==> config.mk <==
export PLATFORM = asap7
export DESIGN_NAME = bit_scanner
export DESIGN_NICKNAME = d
export VERILOG_FILES = /design/src/rtl/ez8_pkg.sv /design/src/rtl/bit_scanner.sv
export SDC_FILE = /design/constraint.sdc
export NUM_CORES = 1
export LEC_CHECK = 0
export ABC_AREA = 1
export BUFFER_PORTS_ARGS = -buffer_cell BUFx2_ASAP7_75t_R
export CAP_MARGIN = 20
export CORE_ASPECT_RATIO = 1.1
export CORE_MARGIN = 1
export CORE_UTILIZATION = 50
export CORNER = TC
export CTS_BUF_LIST = BUFx4_ASAP7_75t_R
export DETAILED_ROUTE_END_ITERATION = 10
export GPL_ROUTABILITY_DRIVEN = 0
export GPL_TIMING_DRIVEN = 0
export PLACE_DENSITY = 0.75
export SKIP_CTS_REPAIR_TIMING = 1
export SLEW_MARGIN = 20
export SYNTH_ARGS = -nofsm -noshare
export SYNTH_HDL_FRONTEND = slang
export SYNTH_SLANG_ARGS = --single-unit
==> constraint.sdc <==
# times in ps, capacitances in fF
create_clock -name clk -period 280 [get_ports clk]
set_input_delay 56 -clock clk [delete_from_list [all_inputs] [get_ports clk]]
set_output_delay 56 -clock clk [all_outputs]
set_load 0.5 [all_outputs]
==> src/rtl/ez8_pkg.sv <==
// ez8 shared definitions: core byte width
// and the bit_scanner FSM state encoding.
package ez8_pkg;

  localparam int WIDTH_DEF = 8;

  typedef logic [1:0] state_t;

  localparam state_t S_IDLE = 2'd0;
  localparam state_t S_SCAN = 2'd1;
  localparam state_t S_EMIT = 2'd2;
  localparam state_t S_DONE = 2'd3;

endpackage

==> src/rtl/bit_scanner.sv <==
// Sequential mask decoder: walks a captured mask one bit per clock
// and hands out each matching position over valid/ready.
module bit_scanner
  import ez8_pkg::*;
#(
  parameter  int WIDTH = WIDTH_DEF,
  localparam int IW    = $clog2(WIDTH)
) (
  input  logic          clk,
  input  logic          reset,
  input  logic          start,
  input  logic [WIDTH-1:0] value,
  input  logic          msb_first,
  input  logic          match_zero,
  output logic          idx_valid,
  output logic [IW-1:0] idx,
  input  logic          idx_ready,
  output logic          busy,
  output logic          done,
  output logic [IW:0]   count
);

  localparam logic [IW-1:0] LAST_POS = IW'(WIDTH - 1);
  localparam logic [IW-1:0] PTR_ONE  = IW'(1);
  localparam logic [IW:0]   CNT_ONE  = (IW + 1)'(1);

  state_t           state_q;
  state_t           state_d;
  logic [WIDTH-1:0] val_q;
  logic             msb_q;
  logic             mz_q;
  logic [IW-1:0]    ptr_q;
  logic [IW-1:0]    ptr_nx;
  logic             hit;
  logic             last;

  assign hit    = val_q[ptr_q] ^ mz_q;
  assign last   = msb_q ? (ptr_q == '0) : (ptr_q == LAST_POS);
  assign ptr_nx = msb_q ? (ptr_q - PTR_ONE) : (ptr_q + PTR_ONE);

  // State register.
  always_ff @(posedge clk) begin
    if (reset) state_q <= S_IDLE;
    else       state_q <= state_d;
  end

  // Next-state: scan until a match or the last position, park in EMIT
  // until the consumer takes the index.
  always_comb begin
    state_d = state_q;
    unique case (state_q)
      S_IDLE: if (start) state_d = S_SCAN;
      S_SCAN: begin
        if (hit)       state_d = S_EMIT;
        else if (last) state_d = S_DONE;
      end
      S_EMIT: begin
        if (idx_ready) state_d = last ? S_DONE : S_SCAN;
      end
      S_DONE: state_d = S_IDLE;
      default: state_d = S_IDLE;
    endcase
  end

  // Registered status outputs, derived from where the FSM is heading.
  always_ff @(posedge clk) begin
    if (reset) begin
      busy <= 1'b0;
      done <= 1'b0;
    end else begin
      busy <= (state_d != S_IDLE);
      done <= (state_d == S_DONE);
    end
  end

  // Job capture, pointer walk, match emission and counting.
  always_ff @(posedge clk) begin
    if (reset) begin
      val_q     <= '0;
      msb_q     <= 1'b0;
      mz_q      <= 1'b0;
      ptr_q     <= '0;
      idx       <= '0;
      idx_valid <= 1'b0;
      count     <= '0;
    end else begin
      unique case (state_q)
        S_IDLE: begin
          if (start) begin
            val_q <= value;
            msb_q <= msb_first;
            mz_q  <= match_zero;
            ptr_q <= msb_first ? LAST_POS : '0;
            count <= '0;
          end
        end
        S_SCAN: begin
          if (hit) begin
            idx       <= ptr_q;
            idx_valid <= 1'b1;
            count     <= count + CNT_ONE;
          end else if (!last) begin
            ptr_q <= ptr_nx;
          end
        end
        S_EMIT: begin
          if (idx_ready) begin
            idx_valid <= 1'b0;
            if (!last) ptr_q <= ptr_nx;
          end
        end
        default: ;
      endcase
    end
  end

endmodule

# Word level (Yosys, flattened, before mapping)

Index checks and enable logic that the tools add are counted.

Bitwise gates (word level): 1
Eq/ne operators: 9
$add $sub $neg: 3
Muxes and demuxes: 22
Magnitude comparators: 1
Reduce and logical (&&, ||, !) cells: 11

Operators by type and width:

| operator            | number |
|---|---|
| $mux 3              | 6 |
| $mux 2              | 5 |
| $pmux 3 s3          | 1 |
| $mux 4              | 2 |
| $ne 2x2->1 const B  | 4 |
| $pmux 2 s4          | 1 |
| $pmux 4 s2          | 1 |
| $eq 2x2->1 const B  | 3 |
| $reduce_and 3->1    | 2 |
| $reduce_bool 2->1   | 3 |
| $add 4x1->4 const B | 1 |
| $lt 3x4->1 const B  | 1 |
| $mux 1              | 4 |
| $reduce_and 2->1    | 2 |
| $reduce_and 4->1    | 1 |
| $add 3x1->3 const B | 1 |
| $bmux 1 s3          | 1 |
| $eq 3x3->1 const B  | 1 |
| $logic_not 3->1     | 1 |
| $reduce_bool 3->1   | 1 |
| $sub 3x1->3 const B | 1 |
| $eq 2x1->1 const B  | 1 |
| $logic_not 2->1     | 1 |
| $pmux 1 s2          | 1 |
| $xor 1x1->1         | 1 |

Output and inout port bits: 10
Word-level logic and storage cells: 57
Bits in registers: 25
Input port bits: 14

# Longest topological paths before layout

Gate-level depths: netlist (run 1).

Word-level depth: 6
Depth in mapped cells: 11
Gate-level depth less buffers: 10

# Worst setup path before layout (run 1)

No wires, ideal clock.

Path kind: reg2reg
Start: register ptr_q[0]
End: register count[1]
Arrival: 271.1 ps
Buffers on the path: 1
Cell stages (with the launch flop): 11
Setup slack: -11.5 ps
Setup time: 20.3 ps
Clock period less this slack: 291.5 ps
Required time: 259.7 ps
Path through: DFFHQNx1 -> BUFx3 -> AOI21x1 -> NAND2x1 -> AOI21x1 -> NOR2x1 -> AND2x2 -> NOR2x2 -> NOR2x2 -> AND2x4 -> NOR2x2

Cells in the longest elaborated chain, start to end: 5

Ends and longest elaborated chain:

| element                           | line               | text |
|---|---|---|
| start, declared                   | bit_scanner.sv:32  | `logic [IW-1:0] ptr_q;` |
| start signal, assigned            | bit_scanner.sv:93  | `ptr_q <= msb_first ? LAST_POS : '0;` |
| start signal, assigned            | bit_scanner.sv:103 | `ptr_q <= ptr_nx;` |
| start signal, assigned            | bit_scanner.sv:109 | `if (!last) ptr_q <= ptr_nx;` |
| $bmux 1 s3                        | bit_scanner.sv:37  | `assign hit = val_q[ptr_q] ^ mz_q;` |
| $mux 1 (implied by the code)      | bit_scanner.sv:37  |  |
| $xor 1x1->1                       | bit_scanner.sv:37  |  |
| $ne 2x2->1 (no source line)       | n/a                |  |
| $reduce_and 3->1 (no source line) | n/a                |  |
| end signal, assigned              | bit_scanner.sv:101 | `count <= count + CNT_ONE;` |
| end, declared                     | bit_scanner.sv:20  | `output logic [IW:0] count` |

Every way passes these cells. The select of a mux whose other input is x is not followed.
A chain may end at the register's enable or synchronous reset.

# Final worst setup path (run 1)

Same ends and word-level chain as after synthesis.

==> metrics, run 1 <==
Final Cell Area=roughly 26 µm²; final worst slack=-1.68 ps; clock buffer depth=2; DP HPWL=282 µm; Area Overhead vs Synth=21.4%; fraction of post-synthesis cell area in the top cell type by area=around 34%; CP endpoint kind=register; clk root buf=BUFx4; total CTS buffers=3; Slew HR=80.9%; cell taking the most area after synthesis=DFFHQNx1; Synth Warn #=1; Cell Area, Placed=24.3 µm²; reg2reg setup slack=-2 ps; Layout fillers=~220; gr ovfl total=0; CTS tree=built; Avg Cell Area, Syn=0.124 µm²; failing checks=negative setup slack; required time worst endpoint=323 ps; fin nets=224; NetSw=140 µW; Fin Setup TNS=-4.03 ps; Power Dens Cells=around 15000 nW/µm²; total global-route track usage=6.20%; Die Wd=8.20 µm; r2r startpoint=ptr_q[0]; slew at the pin with the worst max-slew slack=61.0 ps; 1st-iter DRT viols=16; XOR/XNOR Fraction of Synth Area=about 1.5%; Vias=1440; largest net degree at the start of global routing=14; vias in the first global route=1400; total of max-cap violations=0; most frequent cells in the layout=27 x BUFx2, 25 x DFFHQNx1, 22 x INVx1; Sw Share=36.7%; Routed Antenna Nets=0; complex-gate fraction of the synthesized area=between 20% and 30%; Worst R2R Path Depth=10; die height=between 8 and 9 µm; Syn Inst Count=approximately 170; post-synthesis sequential area ratio=34.5%; ANT cells=0; # rows=24; Multi-input gate area=12.0 µm²; Syn Std Cell Area=~21 µm²; adder-cell share of the synthesized area=0.965%; Tmin final=282 ps; crit-path max FO=6; status=complete, but fails checks; RR Endpoint=count[1]; drt drc=0; Hold Path Class=input pin to register; Pleak=22.7 nW; # setup viols final=4; Synthesized Nets=between 150 and 200; proportion of layout cells with a drive suffix above 1=36.1%; fmax=3550 MHz; simple-gate area share of the yosys netlist=29.2%; arrival time at the worst endpoint=325 ps; max-slew violation count=0; CORE AREA=roughly 40 µm²; Vias/cell=approximately 5.6; period utilization=101%; endpoints failing hold=0; Clock transition at path regs=between 20 and 30 ps; commonest non-fill, non-tap cell in the layout=BUFx2; drt pass-1 iters=3; Worst-Skew Late Latency=55 ps; #FFs+latches synth=25; Int Pwr=242 µW; buffers added on ports=23; H-tree lvl count=1; skew final=between 3 and 4 ps; Routed WL per cell=about 1.4 µm; Reg power frac=39.0%; Reg area=7.29 µm²; CP startpoint kind=register; clk sinks=25; worst setup path end=count[1]; clock network power share=14.9%; Initial Util=between 50% and 60%; CP Launch Point=ptr_q[0]; CP Class=register to register; first-pass GRT wire length=569 µm; DIE AREA=72.3 µm²; maximum VDD drop=2950 µV; synth unique cells=26; Synth area leaders=DFFHQNx1 34%, OAI21x1 8.3%, NOR2x1 7.9%, AOI21x1 7.7%, AO21x1 6.2%; RSZ-0062 raised after global routing=yes; final wirelength=around 350 µm; logic gate share of total power=a little under half; IO Pins=24; worst hold start=value[4]; largest family of logic cells by synthesized area=simple AND/OR/NAND/NOR gates
-- worst max-delay path: stages (launching register included) --
cell,delay [ps]
DFFHQNx1,68
BUFx6f,30
AOI21x1,15
NAND2x1,12
AOI21x1,19
NOR2x1,22
AND2x4,25
NOR2x2,17
NOR2x2,23
AND2x4,26
NOR2x2,9
-- state kept, by name (all words and copies together), names as in the netlist, 2 cells and up --
signal	flops
count	4
state_q	2
idx	3
ptr_q	3
val_q	8
-- through the flow --
stage | utilization (%) | cells | setup slack, ps | power, mW | hold slack, ps
finish | 64.4 | 256 | -1.68 | 0.382 | 34.8
global route | 64.4 | 256 | -11.8 | 0.395 | 35.1
CTS | 62.0 | 246 | -19.8 | 0.369 | 36.4
detailed placement | 61.0 | 242 | -21.1 | 0.315 | 66.7
global placement | 61.0 | 242 | -21.2 | 0.312 | 66.1
floorplan | - | 171 | -4.48 | 0.292 | 64.5
-- cell usage after synthesis (all sizes together) --
library cell and n:
AND2 14, AND3 5, AO21 15, AO22 1, AOI21 14, BUF 6
DFFHQN 25, FA 1, INV 26, NAND2 14, NAND3 3, NOR2 24
OA21 2, OA211 2, OAI21 15, OR3 2, XNOR2 1, XOR2 1
-- metal layers --
layer	wire (µm)	part of all wire (%)	up-vias	track usage, %
M4	30	8.5	16	2.07
M5	17	4.8	0	2.93
M6	0	0	0	0
M3	179	51	64	12.6
M7	0	0	-	0
M1	-	-	614	-
M2	126	36	746	12.6
-- power groups by stage --
stage          Sequential, mW  Clock [mW]  Combinational (mW)
5_1_grt                 0.150      0.0604               0.185
3_5_place_dp            0.154           0               0.161
2_1_floorplan           0.152           0               0.139
3_3_place_gp            0.154           0               0.158
6_report                0.149      0.0571               0.176
4_1_cts                 0.149      0.0580               0.161
-- layout make-up --
| cell class | instances | area share [%] |
|---|---|---|
| Multi-Input combinational cell | 114 | 46.8 |
| Sequential cell | 25 | 28.4 |
| Timing Repair Buffer | 33 | 10.2 |
| Tap cell | 48 | 5.45 |
| Inverter | 26 | 4.99 |
| Buffer | 6 | 2.61 |
| Clock buffer | 4 | 1.59 |
-- worst min path at each step --
| stage | endpoint | slack (ps) | cells past startpoint |
|---|---|---|---|
| global placement | idx[0] | 66 | 2 |
| finish | val_q[4] | 35 | 3 |
| CTS | val_q[4] | 36 | 3 |
| floorplan | idx[0] | 64 | 2 |
| global route | val_q[7] | 35 | 3 |
| detailed placement | idx[0] | 67 | 2 |
-- logic make-up (layout without fill, tap and decap cells) --
group                      Yosys count  after routing
AOI/OAI and AO/OA                   49             49
xor gates and xnor gates             2              2
adders and majority gates            1              1
buffers and inverters               32             69
DFF                                 25             25
and+or+nand+nor                     62             62
No activity file was read; power rests on OpenSTA's default activity.
==> run 2: changes to the inputs <==
Settings changed: CELL_PAD_IN_SITES_DETAIL_PLACEMENT from default to 1, CELL_PAD_IN_SITES_GLOBAL_PLACEMENT from default to 1, CORE_UTILIZATION 50 to 41, PLACE_DENSITY 0.75 to default, PLACE_DENSITY_LB_ADDON from default to 0.1.
==> metrics, run 2 (synthesis gave the netlist of run 1 again) <==
commonest non-fill, non-tap cell in the layout=BUFx2; ANT cells=0 (unchanged); Top Layer Used=M5; # rows=27 (+13%); status=complete, no violations; max reg flops=8 (unchanged); Die Wd=8.85 µm (+7.9%); Top reg by flops=val_q; fin nets=227 (+1.3%); Sw Share=37.1% (+0.36 points); Power Dens Cells=14800 nW/µm² (-0.48%); clock buffer depth=2 (unchanged); final worst slack=0.248 ps (+1.93 ps); Worst R2R Path Depth=11 (+1); max-slew violation count=0 (unchanged); Routed WL per cell=1.48 µm (+7.0%); clk sinks=25 (unchanged); IO Pins=24 (unchanged); buffers added on ports=23 (unchanged); fmax=3570 MHz (+0.69%); arrival time at the worst endpoint=324 ps (about the same); total global-route track usage=6.19% (-0.010 points); drt pass-1 iters=2 (-1); CORE AREA=49.6 µm² (+24%); clock network power share=15.1% (+0.2 points); Clock transition at path regs=28 ps (about the same); RR Endpoint=count[2]; Int Pwr=244 µW (+1.1%); drt drc=0 (unchanged); crit-path max FO=7 (+1); r2r startpoint=ptr_q[2]; total of max-cap violations=0 (unchanged); endpoints failing hold=0 (unchanged); # setup viols final=0 (-4); skew final=3.00 ps (-0.332 ps); Tmin final=280 ps (-1.93 ps); vias in the first global route=1491 (+6.5%); routed wl M3=203 µm (+13%); pre-CTS setup slack=-23.6 ps (-2.51 ps); Layout fillers=378 (+74%); H-tree lvl count=1 (unchanged); gr ovfl total=0 (unchanged); CP Launch Point=ptr_q[2]; NetSw=144 µW (+2.7%); CTS tree=built; wl on M2=154 µm (+22%); logic gate share of total power=46.8% (+0.7 points); DIE AREA=84.3 µm² (+17%); required time worst endpoint=324 ps (about the same); Hold Path Class=input pin to register; Regs by FF count=val_q (8), count (4); Routed Antenna Nets=0 (unchanged); largest net degree at the start of global routing=14 (unchanged); Fin Setup TNS=0 ps (+4.03 ps); 1st-iter DRT viols=2 (-14); RSZ-0062 raised after global routing=yes; Vias=1439 (-0.069%); Reg power frac=38.2% (-0.8 points); worst setup path end=count[2]; Vias/cell=5.43 (-3.5%); period utilization=99.9% (-0.69 points); Slew HR=79.9% (-1.0 points); WL M4=18 µm (-40%); reg2reg setup slack=0.2 ps (+2 ps); CP startpoint kind=register; final wirelength=392 µm (+11%); proportion of layout cells with a drive suffix above 1=37.9% (+1.9 points); total power=389 µW (+1.7%); total CTS buffers=3 (unchanged); Worst-Skew Late Latency=54 ps (about the same); clk root buf=BUFx4; DP HPWL=320 µm (+13%); Area Overhead vs Synth=24.0%; die height=9.53 µm (+8.1%); most frequent cells in the layout=27 x BUFx2, 25 x DFFHQNx1, 22 x INVx1; slew at the pin with the worst max-slew slack=64.2 ps (+3.21 ps); Initial Util=42.7% (-10 points); maximum VDD drop=3150 µV (+6.5%); CP Class=register to register; Pleak=23.4 nW (+3.0%); CP endpoint kind=register; first-pass GRT wire length=648 µm (+14%)
run 2: cell count changes in the layout (fill, tap and decap cells not counted):
cell and delta:
BUFx3 +3, NOR2x2 +1, NOR2x1 -1, NAND2x1 -1
NAND2x2 +1
run 2: cell type report:
cell class | instances | area [µm²] | area share (%)
multi-input combinational | 114 | 12.1 | 46.3
sequential | 25 | 7.29 | 27.8
timing repair buffer | 36 | 2.87 | 10.9
tap | 54 | 1.57 | 6.00
inverter | 26 | 1.28 | 4.89
buffer | 6 | 0.671 | 2.56
clock buffer | 4 | 0.408 | 1.56
run 2: layer usage:
metal  vias to the layer above  track usage, %
M1                         620               -
M2                         763            12.2
M3                          39            13.3
M4                          17            1.87
M5                           0            2.61
M6                           0               0
M7                           -               0
run 2: power by group through the flow:
stage	registers (mW)	clock network, mW	logic [mW]
global route	0.150	0.0612	0.191
finish	0.148	0.0585	0.182
detailed placement	0.154	0	0.163
CTS	0.150	0.0590	0.163
floorplan	0.152	0	0.139
global placement	0.154	0	0.160
run 2: worst min-delay path by stage:
stage	depth (start not counted)	slack, ps	to	startpoint
finish	3	35	val_q[1]	value[1]
global route	3	36	val_q[4]	value[4]
CTS	3	36	val_q[0]	value[0]
detailed placement	2	67	idx[2]	idx[2]
global placement	2	66	idx[0]	idx[0]
floorplan	2	64	idx[0]	idx[0]
run 2: per-stage QoR:
| stage | instances | cell area (µm²) | util, % | hold slack [ps] |
|---|---|---|---|---|
| 3_5_place_dp | 248 | 24.5 | 49.4 | 67.2 |
| 3_3_place_gp | 248 | 24.5 | 49.4 | 66.1 |
| 2_1_floorplan | 171 | 21.2 | - | 64.5 |
| 6_report | 265 | 26.2 | 52.9 | 35.0 |
| 4_1_cts | 252 | 24.9 | 50.2 | 35.9 |
| 5_1_grt | 265 | 26.2 | 52.9 | 35.6 |
run 2: critical path, cell delays in order, from the launching register on:
cell and delay [ps]:
DFFHQNx1 57, BUFx12 30, INVx8 10, NAND2x1 12
NAND2x1 12, AOI21x1 18, NOR2x1 22, AND2x4 25
NOR2x2 19, NOR2x2 24, AND2x4 26, NOR2x2 9
==> run 3: changes to the inputs <==
--- a/config.mk
+++ b/config.mk
@@ -20,5 +20,4 @@
 export GPL_TIMING_DRIVEN = 0
 export PLACE_DENSITY_LB_ADDON = 0.1
-export SKIP_CTS_REPAIR_TIMING = 1
 export SLEW_MARGIN = 20
 export SYNTH_ARGS = -nofsm -noshare
==> constraint.sdc (replaced) <==
# times in ps, capacitances in fF
create_clock -name clk -period 280 [get_ports clk]
set_input_delay 42 -clock clk [delete_from_list [all_inputs] [get_ports clk]]
set_output_delay 42 -clock clk [all_outputs]
set_load 0.5 [all_outputs]
==> metrics, run 3 (synthesis gave the netlist of run 1 again) <==
clk root buf=BUFx4; required time worst endpoint=324 ps (about the same); most frequent cells in the layout=27 x BUFx2, 25 x DFFHQNx1, 22 x INVx1; skew final=2.72 ps (-0.277 ps); slowest cell delay on critical path=57 ps (about the same); status=complete, no violations; 1st-iter DRT viols=11 (+9); die height=9.53 µm (unchanged); pre-CTS setup slack=-23.6 ps (unchanged); CTS tree=built; Fin Setup TNS=0 ps (unchanged); drt pass-1 iters=2 (unchanged); slew at the pin with the worst max-slew slack=64.0 ps (-0.196 ps); Vias/cell=5.56 (+2.4%); CP most frequent cell=NOR2x2; Clock transition at path regs=27 ps (about the same); total global-route track usage=6.43% (+0.23 points); arrival time at the worst endpoint=319 ps (-5 ps); Initial Util=42.7% (unchanged); Hold Slack=21.4 ps (-13.7 ps); CP Class=register to register; Die Wd=8.85 µm (unchanged); worst hold start=value[1]; CP bufs+invs=2 (unchanged); Regs by FF count=val_q (8), count (4); final cell count without fillers=261 (-1.5%); DP HPWL=320 µm (unchanged); DIE AREA=84.3 µm² (unchanged); final worst slack=4.96 ps (+4.71 ps); final wirelength=397 µm (+1.3%); max-slew violation count=0 (unchanged); Routed WL per cell=1.52 µm (+2.8%); r2r startpoint=ptr_q[2]; Slew HR=80.0% (about the same); maximum VDD drop=3080 µV (-2.2%); endpoints failing hold=0 (unchanged); IO Pins=24 (unchanged); proportion of layout cells with a drive suffix above 1=36.2% (-1.7 points); CP Launch Point=ptr_q[2]; Hold Path Class=input pin to register; max reg flops=8 (unchanged); fin nets=223 (-1.8%); Pleak=23.0 nW (-1.6%); slowest CP cell=DFFHQNx1; total of max-cap violations=0 (unchanged); fmax=3640 MHz (+1.7%); RSZ-0062 raised after global routing=yes; CP startpoint kind=register; family with the most delay on the worst path=simple AND/OR/NAND/NOR gates; total CTS buffers=3 (unchanged); Vias=1452 (+0.90%); # setup viols final=0 (unchanged); CP endpoint kind=register; H-tree lvl count=1 (unchanged); ANT cells=0 (unchanged); Post-Place Cells=248 (unchanged); Power Dens Cells=14800 nW/µm² (+0.25%); buffers added on ports=23 (unchanged); clk sinks=25 (unchanged); Worst-Skew Late Latency=54 ps (about the same); first-pass GRT wire length=670 µm (+3.4%); Routed Antenna Nets=0 (unchanged); Top reg by flops=val_q; Cell Area, Placed=24.5 µm² (unchanged); commonest non-fill, non-tap cell in the layout=BUFx2; # rows=27 (unchanged); vias in the first global route=1521 (+2.0%); Tmin final=275 ps (-4.71 ps); Area Overhead vs Synth=22.7%; largest net degree at the start of global routing=14 (unchanged); period utilization=98.2% (-1.7 points); gr ovfl total=0 (unchanged); clock buffer depth=2 (unchanged); crit-path max FO=7 (unchanged); worst path cell trace=BUFx12, INVx8, NOR2x1, OAI21x1, AOI21x1, NOR2x1, AND2x4, NOR2x2, NOR2x2, AND2x4, NOR2x2; Final Cell Area=26.0 µm² (-1.1%); CORE AREA=49.6 µm² (unchanged); drt drc=0 (unchanged)
run 3: changes by cell type in the layout (fill, tap and decap cells not counted):
| cell | previous run | this run |
|---|---|---|
| NOR2x1 | 18 | 19 |
| BUFx3 | 12 | 6 |
| NOR2x2 | 6 | 5 |
| BUFx6f | 2 | 4 |
run 3: worst register-to-register path, stage delays in order, from the launching register on:
cell,delay [ps]
DFFHQNx1,57
BUFx12,30
INVx8,11
NOR2x1,12
OAI21x1,12
AOI21x1,18
NOR2x1,24
AND2x4,26
NOR2x2,16
NOR2x2,22
AND2x4,27
NOR2x2,9
run 3: layout make-up:
type / instances / area (µm²)
inverter: 26 / 1.28
multi-input combinational: 114 / 12.1
timing repair buffer: 32 / 2.64
clock buffer: 4 / 0.408
fill: 380 / 23.6
buffer: 6 / 0.671
sequential: 25 / 7.29
tap: 54 / 1.57
run 3: layer usage:
layer  wire [µm]  vias up  global-route usage [%]
M7             0        -                       0
M6             0        0                       0
M5            16        0                    2.50
M4            23       17                    1.87
M3           204       48                    14.1
M2           153      775                    12.5
M1             -      612                       -
run 3: path summary, 6_finish.rpt:
path / endpoint / slack (ps) / cells past startpoint
worst max-delay path: count[2] / 5 / 11
worst max register to register: count[2] / 5 / 11
worst min-delay path: val_q[1] / 21 / 3
worst min register to register: idx[2] / 67 / 2
run 3: stage by stage:
stage	power, mW	utilization, %
6_report	0.385	52.3
5_1_grt	0.399	52.3
4_1_cts	0.380	51.4
3_5_place_dp	0.318	49.4
3_3_place_gp	0.314	49.4
2_1_floorplan	0.292	-
run 3: where the power goes:
| group | internal (mW) | switching [mW] |
|---|---|---|
| clock network | 0.0259 | 0.0321 |
| logic | 0.0832 | 0.0962 |
| registers | 0.133 | 0.0147 |
| total | 0.242 | 0.143 |
run 3: repair_timing:
action / 4_1_cts / 5_1_grt
hold buffers: 0 / 0
endpoints found under the setup margin: 10 / 13
resized for setup: 1 / 4
setup buffers: 6 / 3
pin swaps: 2 / 6
